File: src/rtl/mem_writein_demux.sv
// Splits the merged readout stream by destination tag into NDEST paged memories and reports per-BX item counts.
// Latency: one clk from an input word or header to wr_en / counts_valid.
// Backpressure: none; accepts one word per clk, and words that cannot be stored are dropped and flagged.
module mem_writein_demux #(
    parameter int NDEST  = 16,
    parameter int ADDR_W = 6,
    parameter int PAGE_W = 3
) (
    input  logic                      clk,
    input  logic                      reset,
    input  logic [54:0]               mem_dat_stream,
    input  logic                      valid,
    input  logic                      send_BX,
    output logic [NDEST-1:0]          wr_en,
    output logic [PAGE_W+ADDR_W-1:0]  wr_addr,
    output logic [50:0]               wr_dat,
    output logic [NDEST*ADDR_W-1:0]   number_out,
    output logic                      counts_valid,
    output logic [2:0]                counts_BX,
    output logic [2:0]                cur_BX,
    output logic [NDEST-1:0]          overflow,
    output logic                      proto_err
);

    localparam logic [0:0]        ST_IDLE = 1'b0;
    localparam logic [0:0]        ST_RUN  = 1'b1;
    // A page holds 2**ADDR_W-1 items, so an all-ones count means the page is full.
    localparam logic [ADDR_W-1:0] CNT_MAX = '1;

    logic [0:0]               state_q, state_d;
    logic [ADDR_W-1:0]        cnt_q [NDEST];
    logic [ADDR_W-1:0]        cnt_d [NDEST];
    logic [2:0]               cur_bx_q, cur_bx_d;
    logic [NDEST-1:0]         wr_en_q, wr_en_d;
    logic [PAGE_W+ADDR_W-1:0] wr_addr_q, wr_addr_d;
    logic [50:0]              wr_dat_q, wr_dat_d;
    logic [NDEST*ADDR_W-1:0]  number_out_q, number_out_d;
    logic                     counts_valid_q, counts_valid_d;
    logic [2:0]               counts_bx_q, counts_bx_d;
    logic [NDEST-1:0]         overflow_q, overflow_d;
    logic                     proto_err_q, proto_err_d;

    logic [3:0]               tag;
    logic [50:0]              payload;
    logic                     tag_ok;

    assign tag     = mem_dat_stream[54:51];
    assign payload = mem_dat_stream[50:0];
    assign tag_ok  = (32'(tag) < NDEST);

    // Next-state: headers close the current BX, data words are steered to their destination page.
    always_comb begin
        state_d        = state_q;
        cnt_d          = cnt_q;
        cur_bx_d       = cur_bx_q;
        wr_en_d        = '0;
        wr_addr_d      = wr_addr_q;
        wr_dat_d       = wr_dat_q;
        number_out_d   = number_out_q;
        counts_valid_d = 1'b0;
        counts_bx_d    = counts_bx_q;
        overflow_d     = overflow_q;
        proto_err_d    = proto_err_q;

        if (send_BX) begin
            // A header wins over a simultaneous data word; that word is lost.
            if (valid) begin
                proto_err_d = 1'b1;
            end
            // Only a header that ends a running BX has counts worth publishing.
            if (state_q == ST_RUN) begin
                for (int i = 0; i < NDEST; i++) begin
                    number_out_d[i*ADDR_W +: ADDR_W] = cnt_q[i];
                    cnt_d[i]                         = '0;
                end
                counts_bx_d    = cur_bx_q;
                counts_valid_d = 1'b1;
            end
            cur_bx_d = mem_dat_stream[2:0];
            state_d  = ST_RUN;
        end else if (valid) begin
            if (state_q == ST_IDLE || !tag_ok) begin
                proto_err_d = 1'b1;
            end else begin
                for (int i = 0; i < NDEST; i++) begin
                    if (tag == 4'(i)) begin
                        if (cnt_q[i] == CNT_MAX) begin
                            overflow_d[i] = 1'b1;
                        end else begin
                            wr_en_d[i] = 1'b1;
                            wr_addr_d  = {cur_bx_q[PAGE_W-1:0], cnt_q[i]};
                            wr_dat_d   = payload;
                            cnt_d[i]   = cnt_q[i] + 1'b1;
                        end
                    end
                end
            end
        end
    end

    // State and output registers; everything clears on the asynchronous reset.
    always_ff @(posedge clk or negedge reset) begin
        if (!reset) begin
            state_q        <= ST_IDLE;
            for (int i = 0; i < NDEST; i++) begin
                cnt_q[i] <= '0;
            end
            cur_bx_q       <= '0;
            wr_en_q        <= '0;
            wr_addr_q      <= '0;
            wr_dat_q       <= '0;
            number_out_q   <= '0;
            counts_valid_q <= 1'b0;
            counts_bx_q    <= '0;
            overflow_q     <= '0;
            proto_err_q    <= 1'b0;
        end else begin
            state_q        <= state_d;
            cnt_q          <= cnt_d;
            cur_bx_q       <= cur_bx_d;
            wr_en_q        <= wr_en_d;
            wr_addr_q      <= wr_addr_d;
            wr_dat_q       <= wr_dat_d;
            number_out_q   <= number_out_d;
            counts_valid_q <= counts_valid_d;
            counts_bx_q    <= counts_bx_d;
            overflow_q     <= overflow_d;
            proto_err_q    <= proto_err_d;
        end
    end

    assign wr_en        = wr_en_q;
    assign wr_addr      = wr_addr_q;
    assign wr_dat       = wr_dat_q;
    assign number_out   = number_out_q;
    assign counts_valid = counts_valid_q;
    assign counts_BX    = counts_bx_q;
    assign cur_BX       = cur_bx_q;
    assign overflow     = overflow_q;
    assign proto_err    = proto_err_q;

endmodule
File: config.mk
export PLATFORM = ihp-sg13g2
export DESIGN_NAME = mem_writein_demux
export DESIGN_NICKNAME = d
export VERILOG_FILES = /design/src/rtl/mem_writein_demux.sv
export SDC_FILE = /design/constraint.sdc
export NUM_CORES = 1
export LEC_CHECK = 0
export BUFFER_PORTS_ARGS = -buffer_cell sg13g2_buf_2
export CAP_MARGIN = 20
export CORE_ASPECT_RATIO = 1.75
export CORE_UTILIZATION = 30
export CTS_CLUSTER_DIAMETER = 60
export DETAILED_ROUTE_END_ITERATION = 12
export PLACE_DENSITY = 0.56
export SLEW_MARGIN = 20
export SYNTH_ARGS = -nofsm -noshare
export SYNTH_HDL_FRONTEND = slang
export SYNTH_SLANG_ARGS = --single-unit
File: constraint.sdc
create_clock -name clk -period 2 [get_ports clk]
set_clock_uncertainty 0.2 [all_clocks]
set_input_delay 0.4 -clock clk [delete_from_list [all_inputs] [get_ports clk]]
set_output_delay 0.4 -clock clk [all_outputs]
set_load 0.05 [all_outputs]
==> flow_metrics.tcl, run 1 <==
set metrics [dict create \
    outcome "finished clean" \
    crit_path_end "wr_dat[49]" \
    dp_hpwl_microns 51500 \
    r2r-end "wr_dat[49]" \
    drtPass1Iterations 5 \
    r2r_slack_ns 0.09 \
    drv_fanout 0 \
    die_y_microns 425 \
    ys_seq_area_share_pct 54.9 \
    min_period_ns 1.91 \
    cp-startpoint "cnt_q[74]" \
    wirelength_microns 63000 \
    grt_pass1_vias 12100 \
    syn_area_sq_mm 0.0261 \
    vdd_drop_max_v 0.0114 \
    wl_metal3_microns 27000 \
    drc 0 \
    core_area_sq_mm 0.0859 \
    hold_path_depth 1 \
    tap-cell-count 0 \
    clock_sinks 293 \
    reg2regPathDepth 11 \
    p_per_area_mw_per_mm2 513 \
    synth_top_area_share_pct 54.9 \
    syn_nets 1481 \
    p_leak_uw 3.59 \
    row_count 102 \
    clk_pin_slew_ns 0.02 \
    relSlewSlack_pct 86.2 \
    cts_tree "built" \
    initial_core_util_pct 30.4 \
    hold_ws_ns 0.0795 \
    fin_crit_sh_pct 95.3 \
    via_per_inst 6.40 \
    cp.required_ns 1.95 \
    synthTopCellsByArea "dfrbpq_1 (55%), mux2_1 (9.7%), o21ai_1 (5.5%)" \
    overflow 0 \
    ios 255 \
    path_max_fanout 7 \
    port_buffers 254 \
    reg2reg_from "cnt_q[74]" \
    worstSetupPathType "flip-flop to flip-flop" \
    insertedDiodeCount 0 \
    die_area_sq_mm 0.110 \
    die_x_microns 258 \
    cts_inserted_buffers 47 \
    wl_metal4_microns 2990 \
    drtIter0Drc 905 \
    cp.arrival_ns 1.86 \
    slew_viol_final 0 \
    dpl-instance-area_sq_mm 0.0292 \
    yosys.area.top_type "dfrbpq_1" \
    hold_path.class "flip-flop to flip-flop" \
    grt_first_pass_wirelength_microns 92200 \
    avgSynthCellArea_sq_um 18.4 \
    ys.warnings.count 1 \
    ys_types 34 \
    layout-drive-gt1-share_pct 21.1 \
    synth_seq_cells 293 \
    start_kind "flip-flop" \
    cts.htree.levels 3 \
    hold_violations 0 \
    post-route-cell-area_sq_mm 0.0316 \
    grt_max_degree 9 \
    worstMarginPinSlew_ns 0.346 \
    root_buffer "buf_16" \
    clk_latency_ns 0.27 \
    post_drt_wl_per_cell_microns 33.7 \
    antenna_found_initial 0 \
    via_count 12000 \
    cap_violations 0 \
    syn_inst 1422 \
    ctsHoldBuffers 0 \
    setup-violations-final 0 \
    gp_congestion 0.565 \
    fmax_mhz 525 \
    ant_nets 0 \
    track_usage_pct 7.38 \
    area_delta_synth_final_pct 20.8 \
    nets 1924 \
    worst_setup_path_end_kind "flip-flop" \
    num-fill-cells 5436 \
    wl_metal2_microns 33000 \
    clock_path_buffers 3 \
    rsz0062_at_grt "yes" \
]
==> sequential cells by signal, summed over array words and instances, names as in the netlist <==
| register | flops |
|---|---|
| cnt_q | 96 |
| number_out | 96 |
| wr_dat | 51 |
| overflow | 16 |
| wr_en | 16 |
| wr_addr | 9 |
| counts_BX | 3 |
| cur_BX | 3 |
| counts_valid | 1 |
| proto_err | 1 |
| state_q | 1 |
==> worst min-delay path by stage <==
stage	startpoint	endpoint	slack [ns]
floorplan	cnt_q[71]	cnt_q[71]	0.08
global placement	overflow[5]	overflow[5]	0.07
detailed placement	number_out[29]	number_out[29]	0.08
CTS	mem_dat_stream[7]	wr_dat[7]	0.06
global route	mem_dat_stream[5]	wr_dat[5]	0.05
finish	overflow[4]	overflow[4]	0.08
==> stage by stage <==
step	power (uW)	TNS (ns)	cells	setup WS [ns]	utilization (%)
2_1_floorplan	10100	0	1422	0.0884	-
3_3_place_gp	10800	-2.62	1808	-0.156	34.0
3_5_place_dp	10800	-4.34	1810	-0.184	34.0
4_1_cts	16300	0	1865	0.00437	36.7
5_1_grt	16700	-0.0880	1869	-0.0185	36.8
6_report	16200	0	1869	0.0941	36.8
==> cells by family (layout without fill, tap and decap cells) <==
kind of cell	Yosys count	count (layout)	share of synthesized area (%)
muxes	140	140	9.72
DFF	293	293	54.9
buffers and inverters	204	651	7.78
AOI/OAI and AO/OA	302	302	11.2
and+or+nand+nor	483	483	16.3
==> worst max-delay path: stages, from the launching register on <==
cell and delay [ns]:
dfrbpq_2 0.20, and3_1 0.14, nand4_1 0.13, buf_2 0.12
a22oi_1 0.13, nand4_1 0.20, nor3_2 0.13, a21oi_2 0.12
buf_8 0.11, buf_16 0.08, buf_1 0.08, mux2_1 0.13
==> cells in the final DEF, fill, tap and decap left out, drive strengths merged <==
| master | instances |
|---|---|
| buf | 599 |
| dfrbpq | 293 |
| o21ai | 158 |
| nand2 | 156 |
| mux2 | 140 |
| a21oi | 98 |
| nor3 | 70 |
| nor2 | 58 |
| nand3 | 57 |
| inv | 52 |
| nand2b | 32 |
| and2 | 28 |
| nand4 | 21 |
| a22oi | 21 |
| a21o | 14 |
| and4 | 12 |
| a221oi | 11 |
| or2 | 10 |
| nor4 | 10 |
| and3 | 8 |
| nor2b | 7 |
| nand3b | 6 |
| or4 | 4 |
| or3 | 4 |
==> cell type report <==
cell class / instances / area [sq um] / share of cell area, %
clock inverter: 2 / 16.3 / 0.0517
clock buffer: 51 / 2270 / 7.19
timing repair buffer: 548 / 4910 / 15.5
sequential: 293 / 14400 / 45.5
multi-input combinational: 925 / 9750 / 30.9
inverter: 50 / 272 / 0.862
==> timing repair <==
item	4_1_cts	5_1_grt
hold endpoints to repair	0	0
pin swaps	4	6
setup buffers	2	4
resized for setup	0	6
setup endpoints to repair	11	47
==> where the power goes <==
part / switching [uW] / internal (uW)
logic: 1330 / 701
registers: 181 / 8560
clock network: 1800 / 3640
total: 3310 / 12900
==> layer usage <==
layer   GRT usage [%]  share of wire (%)  up-vias
Metal4          0.293                4.7        5
Metal2           18.7                 52     5523
Metal1              -                  -     6050
Metal5              0              0.036        -
Metal3           11.2                 43      381
==> synthesized netlist by cell type (all sizes together) <==
library cell and number:
dfrbpq 293, o21ai 158, nand2 156, buf 154, mux2 140, a21oi 98, nor3 70, nor2 58
nand3 57, inv 50, nand2b 32, and2 28, a22oi 21, nand4 21, a21o 14, and4 12
a221oi 11, nor4 10, or2 10, and3 8, nor2b 7, nand3b 6, or3 4, or4 4
Power figures use the tool's default switching activity.
==> run 2, diff against run 1 <==
- CTS_BUF_LIST: not set -> sg13g2_buf_2 sg13g2_buf_4 sg13g2_buf_8
==> run 2 against run 1 <==
Against the previous run:
- via count increased by 0.72%
- core utilization down 0.68 points
- power decreased by 12%
- die area is the same
- fmax grew 0.32%
- sequential share of layout area up 0.85 points
- critical path depth stayed put
- worst hold slack worse by 0.0028 ns
- count of clock-buffer cells in the layout stayed put
- non-clock buffer count increased by 31
- clock power down 37%
- highest routed layer unchanged
==> flow_metrics.tcl, run 2 (synthesis gave the netlist of run 1 again) <==
set metrics [dict create \
    reg2reg_from "cnt_q[74]" \
    ant_nets 0 \
    dp_hpwl_microns 51500 \
    setup_slack_ns 0.100 \
    drtIter0Drc 884 \
    tns_ns 0 \
    worst_setup_path_end_kind "flip-flop" \
    swShare_pct 21.5 \
    total_switching_power_uw 3050 \
    fmax_mhz 526 \
    dpl-instance-area_sq_mm 0.0292 \
    cp.arrival_ns 1.90 \
    overflow 0 \
    nets 1955 \
    via_per_inst 6.34 \
    worstMarginPinSlew_ns 0.351 \
    cp_common_cell "nand4_1" \
    area_delta_synth_final_pct 18.6 \
    die_area_sq_mm 0.110 \
    cap_violations 0 \
    root_buffer "buf_8" \
    final_cells 1900 \
    p_leak_uw 3.60 \
    dp_cells 1810 \
    crit_path_end "wr_dat[49]" \
    hold_ws_ns 0.0767 \
    cpMaxStageDelayCell "nand4_1" \
    cts_inserted_buffers 47 \
    critical_path_buf_inv_count 4 \
    final_common_cell "buf_2" \
    initial_core_util_pct 30.4 \
    drc 0 \
    final_cell_mix "buf_2 (295), dfrbpq_1 (292), buf_1 (233)" \
    worstSetupPathType "flip-flop to flip-flop" \
    post_drt_wl_per_cell_microns 33.4 \
    clk_pin_slew_ns 0.03 \
    p_seq_share_pct 61.4 \
    path_max_fanout 7 \
    grt_max_degree 9 \
    antenna_found_initial 0 \
    r2r_slack_ns 0.10 \
    p_int_uw 11200 \
    grt_first_pass_wirelength_microns 92300 \
    crit_chain "and3_1 -> nand4_1 -> buf_2 -> a22oi_1 -> nand4_1 -> nor3_2 -> a21oi_2 -> buf_8 -> buf_16 -> buf_1 -> mux2_1" \
    comb_power_share_pct 14.6 \
    reg2regPathDepth 11 \
    setup-violations-final 0 \
    clk_latency_ns 0.31 \
    cts_tree "built" \
    die_x_microns 258 \
    cp-startpoint "cnt_q[74]" \
    post-route-cell-area_sq_mm 0.0310 \
    crit_cells 11 \
    relSlewSlack_pct 86.0 \
    min_period_ns 1.90 \
    crit_family "simple AND/OR/NAND/NOR gates" \
    cts.htree.levels 3 \
    outcome "finished clean" \
    track_usage_pct 7.39 \
    clock_path_buffers 3 \
    r2r-end "wr_dat[49]" \
    row_count 102 \
    start_kind "flip-flop" \
    hold_violations 0 \
    insertedDiodeCount 0 \
    ios 255 \
    tap-cell-count 0 \
    slew_viol_final 0 \
    gp_congestion 0.565 \
    cp.required_ns 2.00 \
    vdd_drop_max_v 0.00996 \
    hold_path.class "input port to flip-flop" \
    p_per_area_mw_per_mm2 459 \
    core_area_sq_mm 0.0859 \
    layout-drive-gt1-share_pct 20.7 \
    pre_cts_slack_ns -0.184 \
    port_buffers 254 \
    fin_crit_sh_pct 95.0 \
    drv_fanout 0 \
    crit_path_max_incr_delay_ns 0.20 \
    clock_sinks 293 \
    via_count 12000 \
    wirelength_microns 63400 \
    rsz0062_at_grt "yes" \
    grt_pass1_vias 12100 \
    clock_power_share_pct 24.1 \
    drtPass1Iterations 6 \
    die_y_microns 425 \
]
==> run 2: cell types whose count changed in the layout (fill, tap and decap cells not counted), sizes merged <==
cell,change
dlygate4sd3,+29
buf,+2
==> run 2: what timing repair did <==
action                                  CTS  global route
gates resized for setup                   1             4
hold buffers                              0            29
hold endpoints to repair                  0            29
pin swaps                                 4             6
setup buffers                             1             7
cloned                                    0             0
endpoints found under the setup margin    9            45
==> run 2: area by class of cell <==
class	instances	area, sq um
fill	5492	54900
timing repair buffer	579	5400
inverter	50	272
multi-input combinational	925	9750
clock buffer	51	1200
sequential	293	14400
clock inverter	2	16.3
==> run 2: per-stage QoR <==
| step | total power (uW) | utilization, % |
|---|---|---|
| floorplan | 10100 | - |
| global placement | 10800 | 34.0 |
| detailed placement | 10800 | 34.0 |
| CTS | 14200 | 35.4 |
| global route | 14600 | 36.1 |
| finish | 14200 | 36.1 |
==> run 2: routing by layer <==
layer,global-route usage [%],wire (microns),vias up
Metal3,11.2,26900,372
Metal2,18.8,33600,5560
Metal1,-,-,6104
Metal4,0.244,2850,9
Metal5,0,37,-
==> run 2: worst register-to-register path, delay by kind of cell, from the launching register on <==
family,cells,stage delay (ns)
multiplexers,1,0.13
AND/OR/NAND/NOR,4,0.60
AO/OA/AOI/OAI,2,0.25
buffers and inverters,4,0.41
flip-flops,1,0.19
==> run 2: power by group through the flow <==
| stage | Clock (uW) | Sequential (uW) | Combinational [uW] |
|---|---|---|---|
| floorplan | 0 | 9420 | 700 |
| global placement | 0 | 8800 | 2020 |
| detailed placement | 0 | 8800 | 2040 |
| CTS | 3450 | 8730 | 2040 |
| global route | 3690 | 8760 | 2200 |
| finish | 3420 | 8720 | 2070 |
==> run 2: worst min path at each step <==
stage	cells after the start	to	start	slack, ns
6_report	2	wr_dat[43]	mem_dat_stream[43]	0.08
5_1_grt	2	wr_dat[9]	mem_dat_stream[9]	0.001
4_1_cts	2	wr_dat[18]	mem_dat_stream[18]	0.02
3_5_place_dp	2	number_out[29]	number_out[29]	0.08
3_3_place_gp	1	overflow[5]	overflow[5]	0.07
2_1_floorplan	2	cnt_q[71]	cnt_q[71]	0.08
==> run 3, diff against run 2 <==
- ABC_AREA: not set -> 1
- PLACE_DENSITY: 0.56 -> 0.57
==> run 3 against run 2 <==
Against the previous run:
- the run now ends with setup timing unresolved
- power grew 13%
- wire length shrank 3.0%
- fmax shrank 8.4%
- global-route usage grew 0.20 points
- sequential share of layout area grew 0.085 points
- cell count grew 9.9%
- non-clock buffer count grew 33
- combinational power grew 53%
- clock power is essentially flat
- final area is essentially flat
- die area shrank 5.7%
- sequential power grew 8.4%
- largest cell class unchanged
- highest routed layer unchanged
==> flow_metrics.tcl, run 3 <==
set metrics [dict create \
    outcome "finished with violations" \
    violations "setup timing" \
    area_delta_synth_final_pct 26.5 \
    track_usage_pct 7.60 \
    rsz0062_at_grt "yes" \
    cp.required_ns 1.98 \
    ys.warnings.count 1 \
    synth_ff_type "dfrbpq_1" \
    hold_path_depth 3 \
    fin_util_pct 38.4 \
    worstSetupPathType "flip-flop to flip-flop" \
    initial_core_util_pct 30.4 \
    cts.htree.levels 3 \
    start_kind "flip-flop" \
    post_drt_wl_per_cell_microns 29.5 \
    clk_pin_slew_ns 0.03 \
    final_cell_mix "buf_1 (297), buf_2 (290), dfrbpq_1 (285)" \
    nets 2139 \
    core_area_sq_mm 0.0807 \
    slew_viol_final 0 \
    port_buffers 254 \
    wirelength_microns 61500 \
    die_y_microns 413 \
    via_per_inst 5.76 \
    relSlewSlack_pct 89.1 \
    syn_area_sq_mm 0.0245 \
    clk_latency_ns 0.31 \
    synth.most_common_cell "dfrbpq_1" \
    clock_path_buffers 3 \
    final_common_cell "buf_1" \
    wl_metal4_microns 1670 \
    vdd_drop_max_v 0.0120 \
    fmax_mhz 482 \
    insertedDiodeCount 0 \
    grt_pass1_vias 12100 \
    cts_inserted_buffers 49 \
    worst_setup_path_end_kind "flip-flop" \
    cap_violations 0 \
    ys_types 29 \
    gp_congestion 0.509 \
    crit_chain "nand2_2 -> inv_4 -> nand3_1 -> nor2_2 -> a21oi_2 -> nand2b_2 -> nor4_2 -> nand2_2 -> inv_2 -> nand4_1 -> a21oi_2 -> buf_8 -> buf_1 -> buf_8 -> mux2_1" \
    hold_violations 0 \
    path_max_fanout 6 \
    synth_top_area_share_pct 58.6 \
    layout-drive-gt1-share_pct 26.4 \
    clock_sinks 293 \
    row_count 99 \
    syn_nets 1533 \
    antenna_found_initial 0 \
    syn_inst 1474 \
    grt_max_degree 9 \
    grt_first_pass_wirelength_microns 89900 \
    ys_seq_area_share_pct 58.6 \
    setup_slack_ns -0.0743 \
    synth_commonest_cells "dfrbpq_1 (293), nand2_1 (290), inv_1 (194)" \
    synthTopCellsByArea "dfrbpq_1 (59%), nand2_1 (8.6%), a21oi_1 (6.1%)" \
    cpMaxStageDelayCell "nor4_2" \
    via_count 12000 \
    die_area_sq_mm 0.104 \
    synth_seq_cells 293 \
    wl_metal2_microns 33900 \
    num-fill-cells 5146 \
    ant_nets 0 \
    min_period_ns 2.07 \
    cts_tree "built" \
    fin_crit_sh_pct 104 \
    drv_fanout 0 \
    reg2regPathDepth 15 \
    hold_ws_ns 0.0739 \
    crit_path_max_incr_delay_ns 0.22 \
    setup-violations-final 42 \
    worstMarginPinSlew_ns 0.274 \
    die_x_microns 251 \
    cp.arrival_ns 2.06 \
    dp_hpwl_microns 49800 \
    overflow 0 \
    drc 0 \
    root_buffer "buf_8" \
    drtPass1Iterations 4 \
    hold_path.class "input port to flip-flop" \
    drtIter0Drc 629 \
    avgSynthCellArea_sq_um 16.6 \
    tap-cell-count 0 \
    p_per_area_mw_per_mm2 519 \
    yosys.area.top_type "dfrbpq_1" \
    ios 255 \
    p_leak_uw 3.26 \
    wl_metal3_microns 25900 \
]
[run 3: final timing paths]
kind                       slack, ns              start        endpoint
max                            -0.07          cnt_q[73]      wr_dat[30]
min in group asynchronous       0.34              reset       cnt_q[27]
max in group asynchronous       0.71              reset  number_out[36]
min                             0.07  mem_dat_stream[1]       cur_BX[1]
min reg2reg                     0.08       overflow[15]    overflow[15]
max reg2reg                    -0.07          cnt_q[73]      wr_dat[30]
[run 3: critical path: cells and delay by family, from the launching register on]
family	cells	cell delay, ns
and+or+nand+nor	7	0.85
buffers and inverters	5	0.37
AOI/OAI and AO/OA	2	0.20
DFF	1	0.19
muxes	1	0.16
[run 3: cell families after synthesis]
kind of cell	Yosys count	share of synthesized area, %
DFF	293	58.6
and+or+nand+nor	532	17.4
muxes	53	3.93
buffers and inverters	264	7.44
AOI/OAI and AO/OA	332	12.6
[run 3: where the power goes]
part	internal, uW	switching, uW
clock	1880	1570
sequential	9140	312
combinational	1010	2140
[run 3: area by class of cell]
class | count | area, sq um | area share, %
Multi-Input combinational cell | 917 | 8710 | 28.1
Inverter | 207 | 1160 | 3.76
Sequential cell | 293 | 14400 | 46.4
Clock inverter | 9 | 83.5 | 0.270
Clock buffer | 50 | 1180 | 3.81
Timing Repair Buffer | 612 | 5450 | 17.6
[run 3: stage by stage]
step	cell area [sq um]	cells	setup slack [ns]	TNS (ns)	total power (uW)
2_1_floorplan	24500	1474	0.0570	0	11400
3_3_place_gp	28900	2008	-0.373	-17.83	12600
3_5_place_dp	28900	2008	-0.381	-19.86	12600
4_1_cts	30400	2071	-0.0822	-2.87	16100
5_1_grt	31000	2088	-0.169	-7.07	16700
6_report	31000	2088	-0.0743	-1.77	16100
[run 3: repair_timing]
action,in CTS,in global routing
setup buffers,4,14
pin swaps,8,17
resized for setup,23,112
gates cloned,0,0
hold buffers,0,3
hold endpoints to repair,0,4
endpoints found under the setup margin,57,59
[run 3: metal layers]
metal / track usage, % / share of wire [%]
Metal2: 19.6 / 55
Metal3: 11.3 / 42
Metal4: 0.118 / 2.7
Metal5: 0 / 0.018
